[src/rtl/knn_smallest_k_tracker.sv]
// ---------------------------------------------------------------------------
// knn_smallest_k_tracker
//
// Streaming top-K selector for one k-NN query. One (distance, group bit)
// sample may arrive per cycle. The K smallest distances are kept in a sorted
// register array, nearest in slot 0. At end of stream the K group bits,
// nearest first, are presented to the group decider for its majority vote.
//
// Ports:
//   clk                               rising-edge clock
//   rst                               synchronous, active-high reset
//   i_start                           begin a new query (clears the tracker)
//   i_valid                           sample valid this cycle
//   i_distance[DIST_W-1:0]            unsigned sample distance
//   i_group                           sample group bit
//   i_last                            final sample of the query (with i_valid)
//   o_busy                            high while collecting samples
//   o_done                            one-cycle pulse: result is valid
//   o_5_smallest_distances_group_bit  group bits, bit 0 = nearest; 0 if unfilled
//   o_count[CNT_W-1:0]                number of filled slots (saturates at K)
// ---------------------------------------------------------------------------
module knn_smallest_k_tracker #(
   parameter int DIST_W = 16,
   parameter int K      = 5,
   parameter int CNT_W  = $clog2(K + 1)
) (
   input  logic              clk,
   input  logic              rst,
   input  logic              i_start,
   input  logic              i_valid,
   input  logic [DIST_W-1:0] i_distance,
   input  logic              i_group,
   input  logic              i_last,
   output logic              o_busy,
   output logic              o_done,
   output logic [K-1:0]      o_5_smallest_distances_group_bit,
   output logic [CNT_W-1:0]  o_count
);

   localparam logic [1:0] S_IDLE    = 2'd0;
   localparam logic [1:0] S_COLLECT = 2'd1;
   localparam logic [1:0] S_DONE    = 2'd2;

   logic [1:0]        r_state;
   logic [DIST_W-1:0] r_dist [K];
   logic [K-1:0]      r_grp;
   logic [K-1:0]      r_filled;
   logic              r_done;

   logic [K-1:0]      w_take;
   logic [K-1:0]      w_below;
   logic [DIST_W-1:0] w_nxt_dist [K];
   logic [K-1:0]      w_nxt_grp;
   logic [K-1:0]      w_nxt_filled;
   logic [CNT_W-1:0]  w_count;

   // ------------------------------------------------------------------------
   // Insertion network. A slot "takes" the sample if it is empty or holds a
   // strictly larger distance, so equal distances stay ahead of newcomers.
   // w_below[j] marks that a nearer slot already took the sample, in which
   // case slot j shifts down from slot j-1 and the old slot K-1 falls off.
   // ------------------------------------------------------------------------
   always_comb begin
      // NOTE: every combinational output gets a default first so no latch
      // is inferred on paths that do not assign it.
      w_take       = '0;
      w_below      = '0;
      w_nxt_grp    = r_grp;
      w_nxt_filled = r_filled;
      for (int j = 0; j < K; j++) begin
         w_nxt_dist[j] = r_dist[j];
         w_take[j]     = !r_filled[j] || (i_distance < r_dist[j]);
      end

      for (int j = 1; j < K; j++) begin
         w_below[j] = w_below[j-1] | w_take[j-1];
      end

      if (w_take[0]) begin
         w_nxt_dist[0]   = i_distance;
         w_nxt_grp[0]    = i_group;
         w_nxt_filled[0] = 1'b1;
      end
      for (int j = 1; j < K; j++) begin
         if (w_below[j]) begin
            w_nxt_dist[j]   = r_dist[j-1];
            w_nxt_grp[j]    = r_grp[j-1];
            w_nxt_filled[j] = r_filled[j-1];
         end else if (w_take[j]) begin
            w_nxt_dist[j]   = i_distance;
            w_nxt_grp[j]    = i_group;
            w_nxt_filled[j] = 1'b1;
         end
      end
   end

   // Filled flags form a prefix, but a plain popcount keeps the count honest
   // without relying on that.
   always_comb begin
      w_count = '0;
      for (int j = 0; j < K; j++) begin
         // NOTE: blocking assignments in combinational logic so the running
         // sum is seen by the next iteration.
         w_count = w_count + CNT_W'(r_filled[j]);
      end
   end

   // ------------------------------------------------------------------------
   // Control FSM and slot registers.
   // ------------------------------------------------------------------------
   always_ff @(posedge clk) begin
      if (rst) begin
         // NOTE: sequential state uses non-blocking assignments so every
         // register samples the pre-edge values.
         r_state  <= S_IDLE;
         r_grp    <= '0;
         r_filled <= '0;
         r_done   <= 1'b0;
         // NOTE: the slot distance array is reset as well; it is small, and
         // a known value keeps the debug view and equivalence checks clean.
         for (int j = 0; j < K; j++) begin
            r_dist[j] <= '0;
         end
      end else begin
         r_done <= 1'b0;
         case (r_state)
            S_IDLE, S_DONE: begin
               // Samples are ignored here, including one that arrives with
               // i_start; results hold in DONE until the next start.
               if (i_start) begin
                  r_state  <= S_COLLECT;
                  r_grp    <= '0;
                  r_filled <= '0;
                  for (int j = 0; j < K; j++) begin
                     r_dist[j] <= '0;
                  end
               end
            end
            S_COLLECT: begin
               if (i_start) begin
                  // Restart: drop the concurrent sample and clear the slots.
                  r_grp    <= '0;
                  r_filled <= '0;
                  for (int j = 0; j < K; j++) begin
                     r_dist[j] <= '0;
                  end
               end else if (i_valid) begin
                  r_grp    <= w_nxt_grp;
                  r_filled <= w_nxt_filled;
                  for (int j = 0; j < K; j++) begin
                     r_dist[j] <= w_nxt_dist[j];
                  end
                  if (i_last) begin
                     r_state <= S_DONE;
                     r_done  <= 1'b1;
                  end
               end
            end
            default: r_state <= S_IDLE;
         endcase
      end
   end

   // Outputs come straight from registers; no input-to-output path.
   assign o_busy                           = (r_state == S_COLLECT);
   assign o_done                           = r_done;
   assign o_5_smallest_distances_group_bit = r_grp & r_filled;
   assign o_count                          = w_count;

endmodule

[config.mk]
export PLATFORM = asap7
export DESIGN_NAME = knn_smallest_k_tracker
export DESIGN_NICKNAME = d
export VERILOG_FILES = /design/src/rtl/knn_smallest_k_tracker.sv
export SDC_FILE = /design/constraint.sdc
export NUM_CORES = 1
export LEC_CHECK = 0
export BUFFER_PORTS_ARGS = -buffer_cell BUFx4_ASAP7_75t_R
export CORE_ASPECT_RATIO = 0.8
export CORE_MARGIN = 2.5
export CORE_UTILIZATION = 55
export CORNER = WC
export DETAILED_ROUTE_END_ITERATION = 8
export PLACE_DENSITY = 0.8
export SLEW_MARGIN = 20
export SYNTH_ARGS = -nofsm -noshare
export SYNTH_HDL_FRONTEND = slang
export SYNTH_SLANG_ARGS = --single-unit
[constraint.sdc]
# times in ps, capacitances in fF
create_clock -name clk -period 1580 [get_ports clk]
set_input_delay 316 -clock clk [delete_from_list [all_inputs] [get_ports clk]]
set_output_delay 316 -clock clk [all_outputs]
set_load 1 [all_outputs]
; ---- Yosys cells after proc, flatten, opt, wreduce, memory -nomap -nowiden
; Memories as Yosys holds them, arrays and structs flattened.
; Index checks and enable logic that the tools add are counted.
[totals]
register_bits = 13
mem_bits_rw = 80
input_bits = 22
out_inout_bits = 10
elab_cells = 144
memories = 1
[classes]
add_sub_neg = 4
magnitude_cmp = 5
eq_ne = 12
mux = 69
bitwise_logic = 21
n_reduce_logical = 20
[memory_table]
columns = name, depth, width, read_ports, rd_ports_with_merged_regs, wr, line_no
row1 = r_dist, 5, 16, 5, 0, 5, 45  ; logic [DIST_W-1:0] r_dist [K];
[ops]
columns = cell, n
row1 = two-way mux 16 bit, 24
row2 = less-than comparator 16 bit, 5
row3 = two-way mux 1 bit, 33
row4 = two-way mux 5 bit, 5
row5 = AND reduction 4 bit, 6
row6 = one-hot mux 5 bit (2 select lines), 2
row7 = bitwise OR 1 bit, 18
row8 = != test 4 x 2 -> 1 bit (second input constant), 4
row9 = two-way mux 2 bit, 4
row10 = != test 2 bit (second input constant), 4
row11 = adder 3 x 1 -> 3 bit, 2
row12 = AND 5 bit, 1
row13 = zero test 1 bit, 5
row14 = logical OR 1 bit, 5
row15 = one-hot mux 2 bit (2 select lines), 1
row16 = OR reduction 4 bit, 1
row17 = adder 2 x 1 -> 3 bit, 1
row18 = != test 3 x 2 -> 1 bit (second input constant), 1
row19 = != test 3 bit (second input constant), 1
row20 = adder 1 x 1 -> 2 bit, 1
row21 = == test 2 x 1 -> 1 bit (second input constant), 1
row22 = == test 2 bit (second input constant), 1
row23 = zero test 2 bit, 1
row24 = inverter 1 bit, 2
row25 = 2 further kinds, 2

; ---- Longest topological paths before layout
; Gate-level depths: netlist of the first run.
; An unclocked memory read counts as a cell.
[logic_depth]
ltp_word = 10
ltp_mapped = 13

; ---- Worst setup path after synthesis of the first run
; Ideal clock, no wire load.
[synth_timing]
path_kind = in2reg
start = input port i_distance[9]
end = memory r_dist[4][14], in the netlist r_dist[0][78]
t_arrival_ps = 838.2
t_required_ps = 1552.4
setup_slack_ps = 714.3
stages = 12
path_buffers = 4
cell_sequence = BUFx3 -> AO22x1 -> OR5x1 -> OR4x1 -> AO31x2 -> AO22x2 -> BUFx6f -> OR4x1 -> NAND2x1 -> BUFx2 -> AO32x1 -> BUFx2
[synth_lines]
columns = element, line_no
row1 = start: declaration, 31  ; input logic [DIST_W-1:0] i_distance,
row2 = end: declaration, 45

==> run summary, run 1 <==
routed via count = 7,683
clock skew = 7.091 ps
Initial Utilization = 0.5680
# setup viols final = 0
CTS clock-pin slew for the worst setup and hold paths = 42 ps
fin crit share = 0.6480
Crit Path Category = in -> reg
Clock Sinks = 93
Nets = 818
synthesized area = 97.93 µm²
First DRT Iteration DRCs = 229
ANT nets after route = 0
slew at the pin with the worst max-slew slack = 233.3 ps
Main synth FF type = DFFHQNx1
min cycle time layout = 1024 ps
die height = 16.94 µm
CP endpoint kind = register
Worst setup SP type = input pin
clock network fraction of design power = 0.326
vias in the first global route = 6,895
Final Util = 0.5767
# resized after CTS = 0
Levels on crit path = 11
row count = 43
Switching Power = 0.00002812 W
largest net degree at the start of global routing = 50
Vias/cell = 8.681
core area = 172.4 µm²
routed wire length per instance = 2.447 µm
Hold Vio Cnt, Final = 0
most used cell, CP = BUFx3
relative slew slack = 0.2710
FFs w/ async S/R, synth = 0
total power = 0.0001077 W
fmax = 0.9767 GHz
postcts setup bufs = 0
largest family of logic cells by synthesized area = compound AO/OA/AOI/OAI gates
grt ovf = 0
CTS tree = done
Syn Area/Cell = 0.1174 µm²
n_diodes = 0
area grow syn2layout = 1.533%
pwr dens = 1083 nW/µm²
CP required = 1655 ps
register area share after synthesis = 0.2769
DIE AREA = 337.3 µm²
share of layout cells above drive strength 1 = 0.3179
M2 GRT Util = 0.1844
GRT Overall Usage = 0.07635
leakage power = 1298 nW
CTS Hold Bufs = 0
Fillers = 884
Reg-to-Reg Start = r_dist[0][9]$_SDFFCE_PN0P_
Root Driver = BUFx4
first-pass GRT wire length = 3404 µm
CP max stage delay = 147 ps
pre-CTS WS = 421.1 ps
most common cell after layout, fill and taps aside = AO21x1
Mapped Nets = 858
GPL Wtd Cong = 0.5739
Max Cap Viol = 0
Hold WC Path Type = reg -> reg
Total Routed Length = 2166 µm
GR Util M4 = 0.02592
# IOs = 32
switching share of power = 0.2611
hold depth = 2
CTS buffer count = 9
M3 GRT Util = 0.1445
reg2reg end = r_dist[0][76]$_SDFFCE_PN0P_
synth unique cells = 42
simple-gate share of the synthesized area = 0.2117
post-synthesis compound-gate area fraction = 0.3293
register share of total power = 0.519
min-delay src = r_dist[0][68]$_SDFFCE_PN0P_
Ys Warns = 1
CP arrival = 1099 ps
Slowest cell on crit path = AND3x1
residual DRC count = 0
r2r setup slk = 726 ps
Max Transition Viols Final = 0
global route hottest layer = M2
TritonRoute pass-1 iters = 4
Yosys reg bits = 93
adder-cell share of the synthesized area = 0.01891
I/O Buffers = 31
crit path cell chain = BUFx4, XNOR2x2, OR5x1, OR4x1, AO31x2, AOI22x1, BUFx3, BUFx3, AND3x1, OA21x2, AO32x1
most frequent cells in the layout = 140 x AO21x1, 93 x DFFHQNx1, 80 x INVx1, 74 x AND3x1, 51 x OA211x2
Post-Synthesis Cells = 834
Comb power frac = 0.156
DIE WIDTH = 19.92 µm
Pint = 0.00007828 W
peak supply drop = 0.6031 mV
clock buffer depth = 2
H-tree depth = 3
outcome = complete, no violations
Final WS setup = 556.2 ps
Hold Path Sink = r_dist[0][68]$_SDFFCE_PN0P_
Setup TNS = 0 ps
top cell family by delay on the critical path = simple AND/OR/NAND/NOR gates
Reg2Reg Depth = 10
XOR/XNOR Fraction of Synth Area = 0.05583
WP buf/inv = 3
Clk Latency, worst-skew pair = 99 ps
unrepaired setup endpoints after global routing = no
Critical Path Fanout Max = 27
DP HPWL = 1531 µm
how the worst max path moves through the flow:
stage / from / to
5_1_grt: i_distance[11] / r_dist[0][49]$_SDFFCE_PN0P_
6_report: i_distance[11] / r_dist[0][76]$_SDFFCE_PN0P_
3_3_place_gp: i_distance[11] / r_dist[0][61]$_SDFFCE_PN0P_
2_1_floorplan: i_distance[9] / r_dist[0][78]$_SDFFCE_PN0P_
4_1_cts: i_distance[11] / r_dist[0][49]$_SDFFCE_PN0P_
3_5_place_dp: i_distance[11] / r_dist[0][76]$_SDFFCE_PN0P_
layer usage:
layer	wire, µm	share of wire	up-vias
M1	-	-	2868
M2	792	0.37	4115
M3	1010	0.47	650
M4	309	0.14	50
M5	54	0.025	0
M6	0	0	0
M7	0	0	-
flip-flops by register name, indices dropped and copies added (netlist names):
name	flops
r_dist	80
r_filled	5
r_grp	5
r_state	2
o_done	1
power groups by stage:
stage | sequential, W | combinational (W) | clock [W]
finish | 0.0000558 | 0.0000168 | 0.0000351
global route | 0.0000559 | 0.0000174 | 0.0000369
CTS | 0.0000558 | 0.0000163 | 0.0000354
detailed placement | 0.0000582 | 0.0000163 | 0
global placement | 0.0000582 | 0.0000161 | 0
floorplan | 0.0000581 | 0.0000144 | 0
worst register-to-register path, delay by kind of cell (launching register included):
family | cells | stage delay [ps]
AOI/OAI and AO/OA | 5 | 316
and+or+nand+nor | 3 | 285
DFF | 1 | 105
buffers and inverters | 2 | 128
synthesized netlist by cell type (all sizes together) (2+ instances only):
master / n / share of area
INV: 80 / 0.036
OA222: 2 / 0.0036
AOI211: 5 / 0.0089
XNOR2: 11 / 0.018
NOR2: 33 / 0.029
AND4: 15 / 0.016
AO32: 18 / 0.021
OR2: 18 / 0.016
BUF: 91 / 0.072
AO221: 3 / 0.0045
OR5: 2 / 0.0024
AND3: 74 / 0.066
DFFHQN: 93 / 0.28
OA22: 11 / 0.016
OR3: 10 / 0.0089
AND5: 6 / 0.0071
AO31: 4 / 0.0095
AND2: 42 / 0.038
AO211: 2 / 0.0048
AO21: 141 / 0.13
NAND2: 16 / 0.014
FA: 2 / 0.0042
OA211: 51 / 0.061
AOI21: 8 / 0.0095
AOI22: 7 / 0.010
OAI21: 3 / 0.0036
AO22: 16 / 0.022
MAJ: 11 / 0.015
OA21: 19 / 0.020
OR4: 12 / 0.013
XOR2: 23 / 0.038
kinds of logic after synthesis:
| group | Yosys count |
|---|---|
| AND/OR/NAND/NOR | 229 |
| buffers and inverters | 171 |
| XOR/XNOR | 34 |
| flip-flops | 93 |
| adder cells (fa/ha/maj) | 13 |
| AO/OA/AOI/OAI | 294 |
layout make-up:
| type | count | area, µm² | share of cell area |
|---|---|---|---|
| Timing Repair Buffer | 40 | 4.126 | 0.04150 |
| Inverter | 80 | 3.499 | 0.03519 |
| Tap cell | 86 | 2.508 | 0.02522 |
| Clock buffer | 14 | 1.735 | 0.01745 |
| Multi-Input combinational cell | 570 | 60.30 | 0.6065 |
| Sequential cell | 93 | 27.12 | 0.2727 |
| Clock inverter | 2 | 0.1458 | 0.001466 |
stage by stage:
step,hold slack (ps),std cells,area [µm²]
after global routing,112.7,885,99.44
final,104.7,885,99.44
after CTS,105.2,881,98.85
after global placement,105.3,865,96.97
after detailed placement,105.5,865,96.97
after floorplan,100.6,834,97.93
No activity file was read; power rests on OpenSTA's default activity.
==> inputs of run 2 (changes only) <==
==> constraint.sdc (replaced) <==
# times in ps, capacitances in fF
create_clock -name clk -period 950 [get_ports clk]
set_input_delay 190 -clock clk [delete_from_list [all_inputs] [get_ports clk]]
set_output_delay 190 -clock clk [all_outputs]
set_load 1 [all_outputs]
==> run 2 against run 1 <==
Register-to-register slack got worse by 490 ps. Critical path depth fell by 1. Clock skew rose by 0.91 ps. Clock-buffer cell count fell by 1. Hold slack improved by 3.0 ps. Combinational power rose by 60%. Non-clock buffer count rose by 2. Setup slack got worse by 370 ps. First-iteration DRC count rose by 33%. Clock power rose by 120%. Via count fell by 1.4%. Sequential power rose by 66%. Critical path type unchanged. Largest power group unchanged.
==> run summary, run 2 (synthesis results as in run 1) <==
relative slew slack = 0.2970
n_diodes = 0
Worst setup SP type = input pin
DIE WIDTH = 19.92 µm
core area = 172.4 µm²
largest registers = r_dist x80, r_filled x5, r_grp x5
CP endpoint kind = register
DP HPWL = 1561 µm
Final WS setup = 186.8 ps
CTS tree = done
CP arrival = 841 ps
residual DRC count = 0
Slowest cell on crit path = AND3x1
Reg area = 27.12 µm²
routed wire length per instance = 2.454 µm
register share of total power = 0.471
CTS buffer count = 9
Root Driver = BUFx4
Vias/cell = 8.542
most frequent cells in the layout = 140 x AO21x1, 93 x DFFHQNx1, 80 x INVx1, 74 x AND3x1, 51 x OA211x2
Nets = 820
clock skew = 8.005 ps
fmax = 1.310 GHz
pre-CTS WS = 96.88 ps
share of layout cells above drive strength 1 = 0.3196
postcts setup bufs = 0
GPL Wtd Cong = 0.5683
First DRT Iteration DRCs = 304
Max Transition Viols Final = 0
Hold Vio Cnt, Final = 0
Final Util = 0.5809
GRT Overall Usage = 0.07681
footprint of the multi-input gates = 60.30 µm²
I/O Buffers = 31
max FFs per register = 80
Max Cap Viol = 0
pwr dens = 1964 nW/µm²
Switching Power = 0.00004932 W
top cell family by delay on the critical path = compound AO/OA/AOI/OAI gates
Setup TNS = 0 ps
Pint = 0.0001461 W
Total Routed Length = 2177 µm
peak supply drop = 1.284 mV
Clock Sinks = 93
# resized after CTS = 0
row count = 43
min cycle time layout = 763.2 ps
post-route cell area = 100.2 µm²
Crit Path Category = in -> reg
area grow syn2layout = 2.263%
CTS clock-pin slew for the worst setup and hold paths = 44 ps
CTS Hold Bufs = 0
grt ovf = 0
outcome = complete, no violations
switching share of power = 0.2508
clock network fraction of design power = 0.392
most used cell, CP = OA211x2
Hold WC Path Type = reg -> reg
most common cell after layout, fill and taps aside = AO21x1
# setup viols final = 0
CP required = 1028 ps
fin crit share = 0.8034
WP buf/inv = 2
hold_ws = 107.6 ps
clock buffer depth = 2
die height = 16.94 µm
routed via count = 7,577
first-pass GRT wire length = 3430 µm
hold depth = 2
Initial Utilization = 0.5680
Comb power frac = 0.136
CP max stage delay = 134 ps
placed instance area = 97.42 µm²
Levels on crit path = 10
Critical Path Fanout Max = 21
Fillers = 866
Reg with most FFs = r_dist
H-tree depth = 3
slew at the pin with the worst max-slew slack = 225.0 ps
crit path cell chain = BUFx4, XOR2x2, OA211x2, OA211x2, AND4x1, AO22x1, BUFx2, AND3x1, OA21x2, AO32x1
vias in the first global route = 6,737
Reg2Reg Depth = 9
DIE AREA = 337.3 µm²
unrepaired setup endpoints after global routing = no
ANT nets after route = 0
Clk Latency, worst-skew pair = 101 ps
# IOs = 32
TritonRoute pass-1 iters = 4
leakage power = 1311 nW
largest net degree at the start of global routing = 40
==> run 2: cell count changes in the layout (fill, tap and decap cells not counted), sizes merged <==
cell	change
INV	+1
BUF	+1
==> run 2: metal layers <==
metal | part of all wire | wire, µm | global-route usage | vias to the layer above
M1 | - | - | - | 2872
M2 | 0.38 | 817 | 0.1845 | 4074
M3 | 0.47 | 1013 | 0.1450 | 585
M4 | 0.14 | 294 | 0.02918 | 41
M5 | 0.019 | 42 | 0.01351 | 5
M6 | 0.0037 | 8 | 0.001813 | 0
M7 | 0 | 0 | 0 | -
==> run 2: final timing paths <==
check        slack, ps                          end                   startpoint
min reg2reg        108  r_dist[0][68]$_SDFFCE_PN0P_  r_dist[0][68]$_SDFFCE_PN0P_
max                187  r_dist[0][77]$_SDFFCE_PN0P_               i_distance[14]
min                108  r_dist[0][68]$_SDFFCE_PN0P_  r_dist[0][68]$_SDFFCE_PN0P_
max reg2reg        232  r_dist[0][42]$_SDFFCE_PN0P_   r_dist[0][8]$_SDFFCE_PN0P_
==> run 2: layout make-up <==
cell class,instances,area share
well taps,86,0.02504
flip-flops and latches,93,0.2708
clock buffers,13,0.02431
inverters,80,0.03494
clock inverters,3,0.002912
repair buffers,42,0.03989
multi-input cells,570,0.6021
==> run 2: power groups by stage <==
stage	Sequential (W)	Clock (W)	Combinational [W]
6_report	0.0000927	0.0000772	0.0000268
5_1_grt	0.0000927	0.0000798	0.0000279
4_1_cts	0.0000927	0.0000774	0.0000266
3_5_place_dp	0.0000967	0	0.0000265
3_3_place_gp	0.0000967	0	0.0000261
2_1_floorplan	0.0000965	0	0.0000232
==> run 2: stage by stage <==
stage | instances | power, W
after floorplan | 834 | 0.0001198
after global placement | 871 | 0.0001228
after detailed placement | 871 | 0.0001232
after CTS | 887 | 0.0001967
after global routing | 887 | 0.0002005
final | 887 | 0.0001967
==> run 2: worst register-to-register path, stage delays in order (launching register included) <==
cell and delay (ps):
DFFHQNx1 109, AO22x1 49, OR5x1 71, OR4x1 68, AO31x2 73, AOI22x1 53
BUFx2 63, NAND2x1 81, AND2x2 98, AO21x1 51
